<file path="src/rtl/norm_arbiter_pkg.sv">
// Shared constants and the response record for the normaliser arbiter.
package norm_pkg;
  localparam int NREQ_DEF = 4;
  localparam int ID_W     = $clog2(NREQ_DEF);
  localparam int MANT_W   = 25;
  localparam int NUM_W    = 8;
  localparam int RES_W    = 24;
  localparam logic [NUM_W-1:0] NUM_RSHIFT = 8'hFF;

  typedef struct packed {
    logic [ID_W-1:0]  id;
    logic [NUM_W-1:0] num;
    logic [RES_W-1:0] res;
  } norm_rsp_t;
endpackage

</file>
<file path="src/rtl/norm_arbiter_if.sv">
// Requester, normaliser and response signals of the shared normaliser arbiter.
interface norm_arbiter_if
  import norm_pkg::*;
#(
  parameter int NREQ = NREQ_DEF
);
  localparam int IDW = $clog2(NREQ);

  logic [NREQ-1:0]        req_valid;
  logic [NREQ*MANT_W-1:0] req_v;
  logic [NREQ-1:0]        req_ready;
  logic [MANT_W-1:0]      norm_v;
  logic [NUM_W-1:0]       norm_num;
  logic [RES_W-1:0]       norm_res;
  logic                   rsp_valid;
  logic                   rsp_ready;
  logic [IDW-1:0]         rsp_id;
  logic [NUM_W-1:0]       rsp_num;
  logic [RES_W-1:0]       rsp_res;

  modport master (
    output req_valid, req_v, norm_num, norm_res, rsp_ready,
    input  req_ready, norm_v, rsp_valid, rsp_id, rsp_num, rsp_res
  );

  modport slave (
    input  req_valid, req_v, norm_num, norm_res, rsp_ready,
    output req_ready, norm_v, rsp_valid, rsp_id, rsp_num, rsp_res
  );
endinterface

</file>
<file path="src/rtl/norm_arbiter_rr_arb.sv">
// Combinational round-robin arbiter: first requester after ptr wins, with wrap-around.
module rr_arb #(
  parameter int N  = 4,
  parameter int PW = $clog2(N)
) (
  input  logic [N-1:0]  req,
  input  logic          en,
  input  logic [PW-1:0] ptr,
  output logic [N-1:0]  grant
);
  logic          found_s;
  logic [PW-1:0] idx_s;

  // Scan N positions starting just after the last winner.
  always_comb begin
    grant   = '0;
    found_s = 1'b0;
    idx_s   = '0;
    for (int i = 1; i <= N; i++) begin
      idx_s = PW'((int'(ptr) + i) % N);
      if (en && !found_s && req[idx_s]) begin
        grant[idx_s] = 1'b1;
        found_s      = 1'b1;
      end else begin
        found_s = found_s;
      end
    end
  end
endmodule

</file>
<file path="src/rtl/norm_arbiter.sv">
// Shares one single-cycle normaliser among NREQ units; results return in accept order
// through a 2-entry FIFO whose credit keeps the free-running normaliser output from being lost.
module norm_arbiter
  import norm_pkg::*;
#(
  parameter int NREQ = NREQ_DEF,
  parameter int IDW  = $clog2(NREQ)
) (
  input logic          clk,
  input logic          rst,
  norm_arbiter_if.slave bus
);
  logic [IDW-1:0]    ptr_r;
  logic              inflight_valid_r;
  logic [IDW-1:0]    inflight_id_r;
  norm_rsp_t         fifo_r [2];
  logic              wr_ptr_r;
  logic              rd_ptr_r;
  logic [1:0]        count_r;

  logic [NREQ-1:0]   grant_s;
  logic [IDW-1:0]    gnt_id_s;
  logic [MANT_W-1:0] norm_v_s;
  logic              credit_s;
  logic              en_s;
  logic              accept_s;
  logic              push_s;
  logic              pop_s;
  norm_rsp_t         head_s;

  // A pop in this cycle frees the slot the new accept will need two edges later.
  assign pop_s    = (count_r != 2'd0) && bus.rsp_ready;
  assign credit_s = (({1'b0, inflight_valid_r} + count_r) < 2'd2) || pop_s;
  assign en_s     = credit_s && !rst;
  assign accept_s = |grant_s;
  assign push_s   = inflight_valid_r;

  rr_arb #(.N(NREQ), .PW(IDW)) u_rr_arb (
    .req   (bus.req_valid),
    .en    (en_s),
    .ptr   (ptr_r),
    .grant (grant_s)
  );

  // Encode the one-hot grant and steer the winner's operand to the normaliser.
  always_comb begin
    gnt_id_s = '0;
    norm_v_s = '0;
    for (int i = 0; i < NREQ; i++) begin
      if (grant_s[i]) begin
        gnt_id_s = IDW'(i);
        norm_v_s = bus.req_v[i*MANT_W +: MANT_W];
      end else begin
        norm_v_s = norm_v_s;
      end
    end
  end

  assign bus.req_ready = grant_s;
  assign bus.norm_v    = norm_v_s;

  // Round-robin pointer and the slot currently inside the normaliser.
  always_ff @(posedge clk or posedge rst) begin
    if (rst) begin
      ptr_r            <= IDW'(NREQ - 1);
      inflight_valid_r <= 1'b0;
      inflight_id_r    <= '0;
    end else begin
      inflight_valid_r <= accept_s;
      if (accept_s) begin
        ptr_r         <= gnt_id_s;
        inflight_id_r <= gnt_id_s;
      end
    end
  end

  // Response FIFO: capture the normaliser output one edge after accept.
  always_ff @(posedge clk or posedge rst) begin
    if (rst) begin
      fifo_r[0] <= '0;
      fifo_r[1] <= '0;
      wr_ptr_r  <= 1'b0;
      rd_ptr_r  <= 1'b0;
      count_r   <= 2'd0;
    end else begin
      if (push_s) begin
        fifo_r[wr_ptr_r] <= {ID_W'(inflight_id_r), bus.norm_num, bus.norm_res};
        wr_ptr_r         <= ~wr_ptr_r;
      end
      if (pop_s) begin
        rd_ptr_r <= ~rd_ptr_r;
      end
      case ({push_s, pop_s})
        2'b10:   count_r <= count_r + 2'd1;
        2'b01:   count_r <= count_r - 2'd1;
        default: count_r <= count_r;
      endcase
    end
  end

  assign head_s        = fifo_r[rd_ptr_r];
  assign bus.rsp_valid = (count_r != 2'd0);
  assign bus.rsp_id    = IDW'(head_s.id);
  assign bus.rsp_num   = head_s.num;
  assign bus.rsp_res   = head_s.res;
endmodule

</file>
<file path="src/flat_wrapper.sv">
// flat-port wrapper written by rule: the top's interface ports become plain ports
module norm_arbiter_flat import norm_pkg::*;
#(
  parameter int NREQ = NREQ_DEF,
  parameter int IDW  = $clog2(NREQ)
)
  (clk, rst, bus_req_valid, bus_req_v, bus_norm_num, bus_norm_res, bus_rsp_ready, bus_req_ready, bus_norm_v, bus_rsp_valid, bus_rsp_id, bus_rsp_num, bus_rsp_res);
  norm_arbiter_if #(.NREQ(NREQ)) bus_i ();
  input logic clk;
  input logic rst;
  input wire logic [$bits(bus_i.req_valid)-1:0] bus_req_valid;
  input wire logic [$bits(bus_i.req_v)-1:0] bus_req_v;
  input wire logic [$bits(bus_i.norm_num)-1:0] bus_norm_num;
  input wire logic [$bits(bus_i.norm_res)-1:0] bus_norm_res;
  input wire logic [$bits(bus_i.rsp_ready)-1:0] bus_rsp_ready;
  output wire logic [$bits(bus_i.req_ready)-1:0] bus_req_ready;
  output wire logic [$bits(bus_i.norm_v)-1:0] bus_norm_v;
  output wire logic [$bits(bus_i.rsp_valid)-1:0] bus_rsp_valid;
  output wire logic [$bits(bus_i.rsp_id)-1:0] bus_rsp_id;
  output wire logic [$bits(bus_i.rsp_num)-1:0] bus_rsp_num;
  output wire logic [$bits(bus_i.rsp_res)-1:0] bus_rsp_res;
  assign bus_i.req_valid = bus_req_valid;
  assign bus_i.req_v = bus_req_v;
  assign bus_i.norm_num = bus_norm_num;
  assign bus_i.norm_res = bus_norm_res;
  assign bus_i.rsp_ready = bus_rsp_ready;
  assign bus_req_ready = bus_i.req_ready;
  assign bus_norm_v = bus_i.norm_v;
  assign bus_rsp_valid = bus_i.rsp_valid;
  assign bus_rsp_id = bus_i.rsp_id;
  assign bus_rsp_num = bus_i.rsp_num;
  assign bus_rsp_res = bus_i.rsp_res;
  norm_arbiter #(.NREQ(NREQ), .IDW(IDW)) u_core (.clk(clk), .rst(rst), .bus(bus_i));
endmodule
</file>
<file path="config.mk">
export PLATFORM = asap7
export DESIGN_NAME = norm_arbiter_flat
export DESIGN_NICKNAME = d
export VERILOG_FILES = /design/src/rtl/norm_arbiter_pkg.sv /design/src/rtl/norm_arbiter_if.sv /design/src/rtl/norm_arbiter_rr_arb.sv /design/src/rtl/norm_arbiter.sv /design/src/flat_wrapper.sv
export SDC_FILE = /design/constraint.sdc
export NUM_CORES = 1
export LEC_CHECK = 0
export BUFFER_PORTS_ARGS = -buffer_cell BUFx2_ASAP7_75t_R
export CAP_MARGIN = 20
export CORE_MARGIN = 1
export CORE_UTILIZATION = 50
export CORNER = TC
export DETAILED_ROUTE_END_ITERATION = 10
export PLACE_DENSITY = 0.76
export REMOVE_ABC_BUFFERS = 1
export SLEW_MARGIN = 20
export SYNTH_ARGS = -nofsm -noshare
export SYNTH_HDL_FRONTEND = slang
export SYNTH_HIERARCHICAL = 1
export SYNTH_MINIMUM_KEEP_SIZE = 0
export SYNTH_SLANG_ARGS = --single-unit
</file>
<file path="constraint.sdc">
# times in ps, capacitances in fF
create_clock -name clk -period 1670 [get_ports clk]
set_input_delay 250.5 -clock clk [delete_from_list [all_inputs] [get_ports clk]]
set_output_delay 250.5 -clock clk [all_outputs]
set_load 0.5 [all_outputs]
</file>
# Word-level counts from Yosys, hierarchy flattened

Index checks and enable logic that the tools add are counted.

Output and inout port bits: 64
Flip-flop bits (word level): 77
Input port bits: 139
Word-level logic and storage cells: 99

Muxes and demuxes: 37
$lt $le $gt $ge: 12
Equality and inequality tests: 2
$add $sub $neg: 7
Bitwise operators: 7
Reductions and logical operators: 22

Operators with widths:

| kind                                                              | count |
|---|---|
| 2-to-1 mux 34 bit                                                 | 4 |
| 2-to-1 mux 25 bit                                                 | 4 |
| bitwise mux 68 bit                                                | 1 |
| demux 34 bit (select 1 bit)                                       | 1 |
| 2-to-1 mux 4 bit                                                  | 4 |
| logical AND 1 bit                                                 | 14 |
| < comparator 2 x 3 -> 1 bit, second input constant                | 4 |
| 2-to-1 mux 1 bit                                                  | 12 |
| bitwise OR 4 bit                                                  | 3 |
| binary-select mux 1 bit (select 2 bit)                            | 4 |
| demux 1 bit (select 2 bit)                                        | 4 |
| greater-or-equal comparator 2 x 1 -> 1 bit, second input constant | 4 |
| adder 2 x 1 -> 2 bit, second input constant                       | 3 |
| adder 2 bit, second input constant                                | 2 |
| greater-or-equal comparator 2 bit, second input constant          | 2 |
| zero test 1 bit                                                   | 4 |
| 2-to-1 mux 2 bit                                                  | 2 |
| inverter 1 -> 2 bit                                               | 2 |
| one-hot mux 2 bit (2 select lines)                                | 1 |
| nonzero test 2 bit                                                | 2 |
| OR reduction 4 bit                                                | 1 |
| adder 1 x 2 -> 2 bit                                              | 1 |
| equality test 2 x 1 -> 1 bit, second input constant               | 1 |
| equality test 2 bit, second input constant                        | 1 |
| other kinds (5)                                                   | 6 |

# Depth between registers and ports, before layout

Gate-level depths: netlist of run 1.

Depth in word-level cells: 22
Gate-level depth with buffers: 15
Mapped depth without buffers: 12

# Cells and area by module

Netlist of run 1, hierarchy kept.

Modules (own cells, without submodules):

| module       | sequential area each (um^2) | cells an instance | area an instance (um^2) | instances |
|---|---|---|---|---|
| norm_arbiter | 29.189                      | 576               | 72.171                  | 1 |
| rr_arb       | 0.000                       | 51                | 5.409                   | 1 |

# Worst setup path before layout of run 1

OpenSTA, ideal clock, no wires.

Path type: input -> output
Start point: input rst
End point: output bus_norm_v[10]
Path buffers: 2
Data required time: 1419.5 ps
Arrival time: 823.9 ps
Slack: 595.6 ps
Stages on the path: 13
Path through: INVx1 -> OA21x2 -> AND2x4 -> OA211x2 -> AO21x2 -> AND4x2 -> AO31x2 -> AO22x2 -> BUFx6f -> NOR2x2 -> AND3x4 -> BUFx6f -> AO22x2

Elaborated cells on any way between the ends: 26
Those cells by class: 11 x mux; 3 x bitwise; 12 x reduce/logical

RTL lines:

| element                          | line                      | text |
|---|---|---|
| start: declaration               | flat_wrapper.sv:10        | `input logic rst;` |
| zero test 1 bit *                | norm_arbiter.sv:34        | `assign en_s = credit_s && !rst;` |
| logical AND 1 bit *              | norm_arbiter.sv:34        |  |
| named net u_core.en_s            | norm_arbiter.sv:25        | `logic en_s;` |
| logical AND 1 bit                | norm_arbiter_rr_arb.sv:21 | `if (en && !found_s && req[idx_s]) begin` |
| 2-to-1 mux 1 bit                 | norm_arbiter_rr_arb.sv:21 |  |
| zero test 1 bit                  | norm_arbiter_rr_arb.sv:21 |  |
| logical AND 1 bit (2 in a row)   | norm_arbiter_rr_arb.sv:21 |  |
| 2-to-1 mux 1 bit                 | norm_arbiter_rr_arb.sv:21 |  |
| zero test 1 bit                  | norm_arbiter_rr_arb.sv:21 |  |
| logical AND 1 bit (2 in a row)   | norm_arbiter_rr_arb.sv:21 |  |
| 2-to-1 mux 1 bit                 | norm_arbiter_rr_arb.sv:21 |  |
| zero test 1 bit                  | norm_arbiter_rr_arb.sv:21 |  |
| logical AND 1 bit (2 in a row)   | norm_arbiter_rr_arb.sv:21 |  |
| 2-to-1 mux 4 bit *               | norm_arbiter_rr_arb.sv:21 |  |
| named net bus_req_ready[2]       | flat_wrapper.sv:16        | `output wire logic [$bits(bus_i.req_ready)-1:0] bus_req_ready;` |
| 2-to-1 mux 25 bit * (2 in a row) | norm_arbiter.sv:50        | `if (grant_s[i]) begin` |
| end: declaration                 | flat_wrapper.sv:17        | `output wire logic [$bits(bus_i.norm_v)-1:0] bus_norm_v;` |

The timed path passes the listed nets; every way through them passes the cells marked *.

# Worst setup path after layout of run 1

Start point: input rst
End point: output bus_norm_v[12]

Longest elaborated chain between the ends: 20
Elaborated cells on any way between the ends: 26
Those cells by class: 11 x mux; 3 x bitwise; 12 x reduce/logical

Ends and longest elaborated chain:

| element                        | line |
|---|---|
| zero test 1 bit *              | norm_arbiter.sv:34 |
| logical AND 1 bit *            | norm_arbiter.sv:34 |
| named net u_core.en_s          | norm_arbiter.sv:25 |
| logical AND 1 bit              | norm_arbiter_rr_arb.sv:21 |
| 2-to-1 mux 1 bit               | norm_arbiter_rr_arb.sv:21 |
| zero test 1 bit                | norm_arbiter_rr_arb.sv:21 |
| logical AND 1 bit (2 in a row) | norm_arbiter_rr_arb.sv:21 |
| 2-to-1 mux 1 bit               | norm_arbiter_rr_arb.sv:21 |
| zero test 1 bit                | norm_arbiter_rr_arb.sv:21 |
| logical AND 1 bit (2 in a row) | norm_arbiter_rr_arb.sv:21 |
| 2-to-1 mux 1 bit               | norm_arbiter_rr_arb.sv:21 |
| zero test 1 bit                | norm_arbiter_rr_arb.sv:21 |
| logical AND 1 bit (2 in a row) | norm_arbiter_rr_arb.sv:21 |
| 2-to-1 mux 4 bit *             | norm_arbiter_rr_arb.sv:21 |
| 2-to-1 mux 25 bit (3 in a row) | norm_arbiter.sv:50 |
| 2-to-1 mux 25 bit *            | norm_arbiter.sv:50 |

Marks and branches as above.

==> results of run 1 <==
[per-layer routing]
layer	GRT usage	vias up
M1	-	2454
M2	0.2168	3345
M3	0.2035	480
M4	0.06375	68
M5	0.03654	0
M6	0	0
M7	0	-
[worst reg2reg max path: cells and delay by family, from the launching register on]
family,cells,stage delay [ps]
AND/OR/NAND/NOR,3,74
buffers and inverters,1,81
AO/OA/AOI/OAI,6,204
XOR/XNOR,1,35
flip-flops,1,80
[cell families after synthesis]
family,count (synthesis)
compound gates,211
xor+xnor,4
buf+inv,153
flops,77
other cells,1
simple gates,181
[final timing paths]
path,from,end,slack (ps)
max reg2reg,u_core/count_r[0],u_core/inflight_id_r[0],1180
min reg2reg,u_core/ptr_r[1],u_core/ptr_r[1],59
min,u_core/ptr_r[1],u_core/ptr_r[1],59
max,rst,bus_norm_v[12],758
max in group asynchronous,rst,u_core/ptr_r[0],1337
min in group asynchronous,rst,u_core/fifo_r[39],216
[registers in the layout (all words and copies together) (netlist names)]
signal and flops:
u_core/wr_ptr_r 1, u_core/count_r 2, u_core/rd_ptr_r 1, u_core/inflight_valid_r 1
u_core/inflight_id_r 2, u_core/fifo_r 68, u_core/ptr_r 2
[per-stage QoR]
stage	instances	utilization	hold WS [ps]
after CTS	968	0.6350	58.48
after global placement	953	0.6246	57.27
after floorplan	657	-	55.12
final	974	0.6454	58.71
after global routing	974	0.6454	60.22
after detailed placement	953	0.6246	59.08
[cell type report]
cell class / count / area share
tie: 77 / 0.03458
clock inverter: 1 / 0.0007485
tap: 90 / 0.02695
sequential: 77 / 0.2997
inverter: 107 / 0.04865
timing repair buffer: 212 / 0.1710
multi-input combinational: 396 / 0.4031
clock buffer: 14 / 0.01527
[where the power goes]
group	internal [mW]	switching, mW
logic	0.157	0.122
clock network	0.0156	0.0173
registers	0.0982	0.0233
total	0.271	0.162
[cells in the final DEF, fill, tap and decap left out, types with 2 or more instances in the layout]
master,netlist,routed
INVx1_ASAP7_75t_R,105,104
BUFx2_ASAP7_75t_R,23,205
OAI21x1_ASAP7_75t_R,5,5
AND4x1_ASAP7_75t_R,2,2
OA211x2_ASAP7_75t_R,6,6
OR4x1_ASAP7_75t_R,2,2
AO22x1_ASAP7_75t_R,5,5
AO21x2_ASAP7_75t_R,3,3
XNOR2x2_ASAP7_75t_R,3,3
OR2x2_ASAP7_75t_R,5,5
AOI21x1_ASAP7_75t_R,5,5
BUFx6f_ASAP7_75t_R,11,2
OA21x2_ASAP7_75t_R,106,106
TIEHIx1_ASAP7_75t_R,1,77
AO21x1_ASAP7_75t_R,55,55
INVx2_ASAP7_75t_R,1,2
BUFx16f_ASAP7_75t_R,0,4
NAND2x1_ASAP7_75t_R,100,100
BUFx8_ASAP7_75t_R,0,2
AO22x2_ASAP7_75t_R,22,22
BUFx3_ASAP7_75t_R,11,4
AND2x2_ASAP7_75t_R,30,30
OR3x1_ASAP7_75t_R,35,35
AND2x4_ASAP7_75t_R,2,2
DFFASRHQNx1_ASAP7_75t_R,77,77
INVx3_ASAP7_75t_R,1,2
BUFx4_ASAP7_75t_R,0,9
==> parameters.txt, run 1 <==
Parameter                              Value

STA
  Crit path time final    slightly above 900 ps
  Final hold violations    0
  Final Cycle Share    0.5463
  Slew at the pin with the worst max-slew slack    about 180 ps
  Worst setup skew after layout    3.641 ps
  Peak Freq    roughly 1.1 GHz
  Final setup violation count    0
  Final worst-path setup slack    between 700 and 800 ps
  Worst-case headroom to the max-slew limit    0.4378
  RSZ-0062 raised after global routing    no
  Max Transition Viols Final    0
  Total Neg Setup Slack    0 ps

GRT
  Global-route wire length before repair    approximately 2900 µm
  Vias in the first global route    slightly above 6000
  GRT Residual Overflow    0
  Pin count of the biggest net entering global routing    between 70 and 80
  Total Routing Usage GR    0.1056

CTS
  Quantity of hold-fixing buffers added after cts    0
  CTS Root Buffer Type    BUFx4_ASAP7_75t_R
  CTS tree    done
  Gates resized, CTS repair    0
  Skew-Pair Late Insertion Delay    approximately 62 ps
  Number of buffers inserted during clock tree synthesis    9
  Post-CTS repair timing setup buffer count    0
  Clock buffer depth    2
  Number of sinks handled by clock tree synthesis    77
  Clock slew at reported path FFs    22 ps
  Maximum level of the CTS H-tree    3

Worst setup path
  Cell-by-cell trace of the critical path    BUFx2, INVx2, OA21x2, AND2x4, OA211x2, AO21x2, AND4x2, AO31x2, AO22x2, INVx2, AO21x1, AO22x2, BUFx2
  Depth of the worst register-to-register path    11
  Startpoint class of the critical path    input port
  CP Capture Type    primary output
  Crit path kind    in -> out
  Buffers & Inverters on Critical Path    4
  Cell with the largest stage delay on the worst path    INVx2_ASAP7_75t_R
  Critical path's largest stage delay    ~67 ps
  Kind of cell adding the most delay to the critical path    compound AO/OA/AOI/OAI gates
  Cell depth of the worst setup path    13
  Endpoint arrival time on the critical path    around 660 ps
  Top fanout value on the critical path    29
  Data required time of the worst path    approximately 1400 ps

Floorplan
  Ports    just over 200
  Rows    45
  DIE AREA    209.0 µm²
  Core area    approximately 150 µm²
  Die X-Extent    ~14 µm
  Die outline height    around 14 µm
  Starting Density    0.5141

Synthesis
  Fraction of the yosys area taken by sequential cells    0.3762
  Number of warning messages in the yosys log    34
  Fraction of synthesized cell area in xor and xnor cells    0.008269
  Synthesized instance count    627
  Yosys top cell area share    0.3762
  Combinational family with the most area after synthesis    compound AO/OA/AOI/OAI gates
  Adder-cell area share of the yosys netlist    0
  Synthesized-area fraction occupied by and/or/nand/nor cells    0.2090
  Flops & latches, synth    77
  Fraction of registers with async set or reset after synthesis    1.000
  Most used standard cell by instance count after synthesis    OA21x2_ASAP7_75t_R
  Dominant cells by area after synthesis    DFFASRHQNx1_ASAP7_75t_R (38%), OA21x2_ASAP7_75t_R (14%), NAND2x1_ASAP7_75t_R (11%), AO21x1_ASAP7_75t_R (6.2%), INVx1_ASAP7_75t_R (5.9%)
  Post-synthesis average cell area    roughly 0.12 µm²
  Commonest cells in the synthesized netlist    OA21x2_ASAP7_75t_R (106), INVx1_ASAP7_75t_R (105), NAND2x1_ASAP7_75t_R (100)
  Most used DFF post-synth    DFFASRHQNx1_ASAP7_75t_R
  Synthesized-area fraction occupied by ao, oa, aoi and oai cells    0.2889
  Library cell occupying the most area in the post-synthesis netlist    DFFASRHQNx1_ASAP7_75t_R
  Post-Syn Area    between 70 and 80 µm²
  Cell variety after synth    35

Drt
  Routed wire length    about 1800 µm
  Highest metal layer used by the detailed router    M5
  Number of iterations in the first detailed-routing pass    4
  Drt wl/cell    approximately 1.9 µm
  DRT antenna net count    0
  Detailed Route Iter0 Violations    between 150 and 200
  Amount of wire on M3 after detailed routing    between 800 and 900 µm
  Via count of the routed design    6347
  Avg Vias per Cell    roughly 6.5
  Routed M2 length    ~620 µm
  Number of design rule violations left after detail routing    0
  Amount of wire on M4 after detailed routing    282 µm

Placed design
  Detailed-placement wirelength estimate    1342 µm
  Placed Area    94.26 µm²
  Setup Slack @ Placement    about 720 ps
  GP Congestion    0.6333
  PortBufs    a little over 200

Power and ir drop
  Total power consumption of the routed design    0.4337 mW
  P per Cell Area    roughly 4500 nW/µm²
  Worst ir drop on vdd    between 1000 and 1500 µV
  Leakage power total    about 73 nW

Final layout
  Final #Nets    1019
  Number of fillers in the final layout    slightly below 800
  Area Overhead vs Synth    25.54%
  Area of the multi-input gates    around 40 µm²
  Post-route design area    97.39 µm²
  FF+latch area    approximately 30 µm²
  Antenna diode instance count    0
  Ratio of cells with drive above 1 in the final layout    0.4672

Min path
  Min-Delay Path Depth    1
  Hold WC Path Type    reg -> reg

Job
  Maxcap violations    0

Outcome
  Result of the run    completed
No activity file was read; power rests on OpenSTA's default activity.
==> run 2, diff against run 1 <==
CORE_UTILIZATION = 48   (was 50)
PLACE_DENSITY = 0.77   (was 0.76)
clock period = 770 ps   (was 1670 ps; I/O delays follow)
==> parameters.txt, run 2 (synthesized netlist as in run 1, its figures left out) <==
Parameter                              Value

CTS
  Gates resized, CTS repair    0 (unchanged)
  CTS Root Buffer Type    BUFx4_ASAP7_75t_R
  Maximum level of the CTS H-tree    3 (unchanged)
  Quantity of hold-fixing buffers added after cts    0 (unchanged)
  Clock buffer depth    2 (unchanged)
  Post-CTS repair timing setup buffer count    0 (unchanged)
  CTS tree    done
  Clock slew at reported path FFs    24 ps (+2 ps)
  Number of sinks handled by clock tree synthesis    77 (unchanged)
  Skew-Pair Late Insertion Delay    63 ps (about the same)
  Number of buffers inserted during clock tree synthesis    9 (unchanged)

Floorplan
  Ports    203 (unchanged)
  Die X-Extent    14.71 µm (+1.8%)
  Starting Density    0.4943 (-0.01977)
  Rows    46 (+2.2%)
  Die outline height    14.71 µm (+1.8%)
  DIE AREA    216.5 µm² (+3.6%)
  Core area    156.9 µm² (+4.0%)

GRT
  Total Routing Usage GR    0.09977 (-0.005806)
  Global-route wire length before repair    2786 µm (-4.1%)
  Vias in the first global route    5878 (-4.9%)
  Pin count of the biggest net entering global routing    78 (unchanged)
  GRT Residual Overflow    0 (unchanged)

Drt
  Routed wire length    1764 µm (-3.0%)
  Highest metal layer used by the detailed router    M5
  Detailed Route Iter0 Violations    125 (-31%)
  Via count of the routed design    6138 (-3.3%)
  Amount of wire on M4 after detailed routing    300 µm (+6.4%)
  Amount of wire on M3 after detailed routing    774 µm (-7.4%)
  Avg Vias per Cell    6.302 (-3.3%)
  Number of iterations in the first detailed-routing pass    4 (unchanged)
  Drt wl/cell    1.811 µm (-3.0%)
  Number of design rule violations left after detail routing    0 (unchanged)
  DRT antenna net count    0 (unchanged)
  Routed M2 length    619 µm (-0.80%)

Job
  Maxcap violations    0 (unchanged)

STA
  Final hold violations    0 (unchanged)
  Max Transition Viols Final    0 (unchanged)
  Worst setup skew after layout    3.813 ps (+0.1712 ps)
  Slew at the pin with the worst max-slew slack    175.4 ps (-4.534 ps)
  Worst-case headroom to the max-slew limit    0.4520 (+0.01417)
  Final setup violation count    0 (unchanged)
  Peak Freq    between 1 and 1.5 GHz
  Total Neg Setup Slack    0 ps (unchanged)
  Worst hold slack    56.91 ps (-1.792 ps)
  Final Cycle Share    0.9325
  Crit path time final    718.0 ps
  RSZ-0062 raised after global routing    no

Placed design
  Placed Area    94.52 µm² (+0.28%)
  Detailed-placement wirelength estimate    1298 µm (-3.3%)
  PortBufs    202 (unchanged)
  GP Congestion    0.6083 (-3.9%)

Final layout
  Area Overhead vs Synth    24.56%
  Commonest cells after routing, fill and taps aside    BUFx2_ASAP7_75t_R (202), OA21x2_ASAP7_75t_R (106), INVx1_ASAP7_75t_R (104)
  Antenna diode instance count    0 (unchanged)
  Final #Nets    1016 (-0.29%)
  Post-route design area    96.64 µm² (-0.78%)
  Most common library cell in the layout ignoring fill and taps    BUFx2_ASAP7_75t_R
  End-of-flow core utilization    0.6158 (-0.02965)
  Largest register FFs    68 (unchanged)
  Ratio of cells with drive above 1 in the final layout    0.4660 (-0.001208)
  Register name with the most flops    u_core/fifo_r

Power and ir drop
  Worst ir drop on vdd    2865 µV (+160%)
  P per Cell Area    9680 nW/µm² (+120%)
  Part of the power in the clock network    0.085 (+0.009)
  Relative contribution of combinational cells to total power    0.635 (-0.009)
  Total power consumption of the routed design    0.9355 mW (+120%)
  Seq pwr share    0.279 (about the same)
  Leakage power total    71.15 nW (-2.5%)
  Internal power summed over all cells    0.5852 mW (+120%)
  Total net switching power    0.3502 mW (+120%)
  Share of total power consumed by net switching    0.3744 (about the same)

Min path
  Min-Delay Path Depth    1 (unchanged)
  Hold WC Path Type    reg -> reg

Worst setup path
  Startpoint class of the critical path    register
  CP Capture Type    primary output
  Data required time of the worst path    655 ps (-765 ps)
  Endpoint arrival time on the critical path    602 ps (-59 ps)
  Top fanout value on the critical path    30 (+3.4%)
  Crit path kind    reg -> out
  Depth of the worst register-to-register path    9 (-2)

Outcome
  Result of the run    completed
## run 2: cell types whose count changed in the layout (fill, tap and decap cells not counted)
cell | previous run | this run
INVx6_ASAP7_75t_R | 0 | 1
BUFx10_ASAP7_75t_R | 0 | 1
INVx4_ASAP7_75t_R | 0 | 1
BUFx6f_ASAP7_75t_R | 2 | 4
BUFx3_ASAP7_75t_R | 4 | 3
BUFx16f_ASAP7_75t_R | 4 | 0
INVx3_ASAP7_75t_R | 2 | 3
BUFx2_ASAP7_75t_R | 205 | 202
## run 2: critical path: stages, from the launching register on
cell                     delay (ps)
DFFASRHQNx1_ASAP7_75t_R          79
OR2x2_ASAP7_75t_R                30
XNOR2x2_ASAP7_75t_R              34
OA21x2_ASAP7_75t_R               27
AND2x4_ASAP7_75t_R               20
OA211x2_ASAP7_75t_R              37
AO21x2_ASAP7_75t_R               31
AND2x4_ASAP7_75t_R               22
AO32x1_ASAP7_75t_R               32
AO21x2_ASAP7_75t_R               64
BUFx6f_ASAP7_75t_R               51
AO21x1_ASAP7_75t_R               29
AO21x1_ASAP7_75t_R               23
AO22x2_ASAP7_75t_R               27
BUFx2_ASAP7_75t_R                19
## run 2: metal layers
layer / up-vias / track usage
M1: 2449 / -
M2: 3197 / 0.2091
M3: 419 / 0.1818
M4: 73 / 0.07467
M5: 0 / 0.02915
M6: 0 / 0
M7: - / 0
## run 2: final cells by class
class | instances | area [µm²]
Sequential cell | 77 | 29.19
Multi-Input combinational cell | 396 | 39.26
Tap cell | 92 | 2.683
Inverter | 107 | 4.739
Clock buffer | 12 | 1.473
Clock inverter | 4 | 0.3499
Fill cell | 914 | 60.30
Tie cell | 77 | 3.368
Timing Repair Buffer | 209 | 15.57
## run 2: through the flow
step	setup slack [ps]	cells
floorplan	-109.6	657
global placement	128.0	956
detailed placement	127.8	956
CTS	58.90	972
global route	30.78	974
finish	52.01	974
## run 2: worst paths after layout
check / startpoint / slack (ps) / endpoint
hold / removal: u_core/ptr_r[1] / 57 / u_core/ptr_r[1]
min in group asynchronous: rst / 83 / u_core/fifo_r[4]
hold reg to reg: u_core/ptr_r[1] / 57 / u_core/ptr_r[1]
setup reg to reg: u_core/ptr_r[0] / 283 / u_core/inflight_id_r[0]
max in group asynchronous: rst / 621 / u_core/ptr_r[0]
setup / recovery: u_core/count_r[0] / 52 / bus_norm_v[12]
## run 2: power by group through the flow
stage	logic (mW)	clock network, mW	registers, mW
floorplan	0.429	0	0.281
global placement	0.589	0	0.264
detailed placement	0.591	0	0.265
CTS	0.594	0.0809	0.261
global route	0.625	0.0850	0.265
finish	0.594	0.0800	0.261
==> run 3, diff against run 2 <==
CORE_UTILIZATION = 45   (was 48)
PLACE_DENSITY = 0.73   (was 0.77)
==> parameters.txt, run 3 (synthesized netlist as in run 1, its figures left out) <==
Parameter                              Value

Worst setup path
  Data required time of the worst path    655 ps (about the same)
  Top fanout value on the critical path    29 (-3.3%)
  Startpoint class of the critical path    register
  CP Capture Type    primary output
  Endpoint arrival time on the critical path    600 ps (-2 ps)
  Crit path kind    reg -> out

STA
  Final Cycle Share    0.9295 (-0.002936)
  Worst hold slack    55.13 ps (-1.780 ps)
  Max Transition Viols Final    0 (unchanged)
  Worst-case headroom to the max-slew limit    0.2961 (-0.1559)
  RSZ-0062 raised after global routing    no
  Slew at the pin with the worst max-slew slack    225.2 ps (+49.87 ps)
  Peak Freq    1.397 GHz (+0.32%)
  Final setup violation count    0 (unchanged)
  Worst setup skew after layout    3.874 ps (+0.06178 ps)
  Crit path time final    715.7 ps (-2.260 ps)
  Total Neg Setup Slack    0 ps (unchanged)
  Final hold violations    0 (unchanged)

Power and ir drop
  Relative contribution of combinational cells to total power    0.642 (+0.007)
  Leakage power total    70.61 nW (-0.75%)
  Internal power summed over all cells    0.5816 mW (-0.62%)
  Worst ir drop on vdd    2520 µV (-12%)
  Total power consumption of the routed design    0.9282 mW (-0.77%)
  Share of total power consumed by net switching    0.3734 (-0.0009716)
  Seq pwr share    0.281 (+0.002)
  P per Cell Area    9630 nW/µm² (-0.52%)
  Part of the power in the clock network    0.077 (-0.008)
  Total net switching power    0.3466 mW (-1.0%)

Final layout
  End-of-flow core utilization    0.5691 (-0.04663)
  Number of fillers in the final layout    956 (+4.6%)
  Commonest cells after routing, fill and taps aside    BUFx2_ASAP7_75t_R (204), OA21x2_ASAP7_75t_R (106), INVx1_ASAP7_75t_R (104)
  Area Overhead vs Synth    24.24%
  Antenna diode instance count    0 (unchanged)
  Most common library cell in the layout ignoring fill and taps    BUFx2_ASAP7_75t_R
  Ratio of cells with drive above 1 in the final layout    0.4648 (-0.001214)
  Register name with the most flops    u_core/fifo_r
  Final #Nets    1016 (unchanged)
  Largest register FFs    68 (unchanged)
  Post-route design area    96.39 µm² (-0.26%)

Outcome
  Result of the run    completed

CTS
  CTS Root Buffer Type    BUFx4_ASAP7_75t_R
  Clock slew at reported path FFs    21 ps (-3 ps)
  Maximum level of the CTS H-tree    3 (unchanged)
  Number of buffers inserted during clock tree synthesis    9 (unchanged)
  Post-CTS repair timing setup buffer count    0 (unchanged)
  Number of sinks handled by clock tree synthesis    77 (unchanged)
  Gates resized, CTS repair    0 (unchanged)
  Skew-Pair Late Insertion Delay    62 ps (about the same)
  Quantity of hold-fixing buffers added after cts    0 (unchanged)
  CTS tree    done
  Clock buffer depth    2 (unchanged)

Min path
  Hold WC Path Type    in -> async

Drt
  Avg Vias per Cell    6.337 (+0.56%)
  DRT antenna net count    0 (unchanged)
  Drt wl/cell    1.809 µm (about the same)
  Number of design rule violations left after detail routing    0 (unchanged)
  Via count of the routed design    6185 (+0.77%)
  Routed M2 length    615 µm (-0.65%)
  Number of iterations in the first detailed-routing pass    4 (unchanged)
  Detailed Route Iter0 Violations    93 (-26%)
  Amount of wire on M4 after detailed routing    303 µm (+1.0%)
  Amount of wire on M3 after detailed routing    784 µm (+1.3%)
  Routed wire length    1766 µm (+0.11%)

Floorplan
  Rows    48 (+4.3%)
  Die X-Extent    15.13 µm (+2.8%)
  DIE AREA    228.9 µm² (+5.7%)
  Starting Density    0.4581 (-0.03626)
  Die outline height    15.13 µm (+2.8%)
  Core area    169.4 µm² (+7.9%)
  Ports    203 (unchanged)

Placed design
  PortBufs    202 (unchanged)
  GP Congestion    0.6397 (+5.2%)
  Placed Area    94.58 µm² (about the same)
  Detailed-placement wirelength estimate    1288 µm (-0.79%)

GRT
  Total Routing Usage GR    0.09527 (-0.004500)
  Global-route wire length before repair    2843 µm (+2.0%)
  Vias in the first global route    5964 (+1.5%)
  Pin count of the biggest net entering global routing    70 (-10%)
  GRT Residual Overflow    0 (unchanged)

Job
  Maxcap violations    0 (unchanged)
## run 3: metal layers
metal	track usage	vias up	part of all wire
M2	0.1999	3212	0.35
M5	0.02507	0	0.035
M7	0	-	0
M6	0	0	0
M4	0.06878	64	0.17
M3	0.1765	462	0.44
M1	-	2447	-
## run 3: final timing paths
kind,startpoint,end,slack (ps),cells after the start
setup / recovery,u_core/count_r[0],bus_norm_v[1],54,13
hold / removal,rst,u_core/fifo_r[21],55,2
setup reg to reg,u_core/count_r[0],u_core/ptr_r[0],271,11
hold reg to reg,u_core/ptr_r[1],u_core/ptr_r[1],57,1
max in group asynchronous,rst,u_core/ptr_r[0],545,3
min in group clk,u_core/ptr_r[1],u_core/ptr_r[1],57,1
## run 3: power by group through the flow
stage	clock (mW)	combinational, mW	sequential [mW]
2_1_floorplan	0	0.429	0.281
3_3_place_gp	0	0.591	0.264
3_5_place_dp	0	0.594	0.265
4_1_cts	0.0725	0.596	0.261
5_1_grt	0.0758	0.630	0.265
6_report	0.0714	0.596	0.261
## run 3: layout make-up
type | count | area (µm²) | area share
Inverter | 107 | 4.739 | 0.04916
Multi-Input combinational cell | 396 | 39.26 | 0.4074
Sequential cell | 77 | 29.19 | 0.3028
Tie cell | 77 | 3.368 | 0.03494
Clock inverter | 1 | 0.07290 | 0.0007563
Timing Repair Buffer | 209 | 15.51 | 0.1609
Clock buffer | 13 | 1.443 | 0.01498
Tap cell | 96 | 2.799 | 0.02904
## run 3: metrics by stage
stage | instances | setup WS [ps]
after floorplan | 657 | -109.6
after global placement | 960 | 111.7
after detailed placement | 960 | 108.5
after CTS | 974 | 58.76
after global routing | 976 | 27.42
final | 976 | 54.27
## run 3: critical path, stage by stage (launching register included)
cell and delay (ps):
DFFASRHQNx1_ASAP7_75t_R 82, OR2x2_ASAP7_75t_R 35, XNOR2x2_ASAP7_75t_R 28, OA21x2_ASAP7_75t_R 24
AND2x4_ASAP7_75t_R 20, OA211x2_ASAP7_75t_R 26, AO21x2_ASAP7_75t_R 22, AND4x2_ASAP7_75t_R 36
AO31x2_ASAP7_75t_R 26, AO22x2_ASAP7_75t_R 65, INVx2_ASAP7_75t_R 70, AO21x1_ASAP7_75t_R 40
AO22x1_ASAP7_75t_R 27, BUFx2_ASAP7_75t_R 20
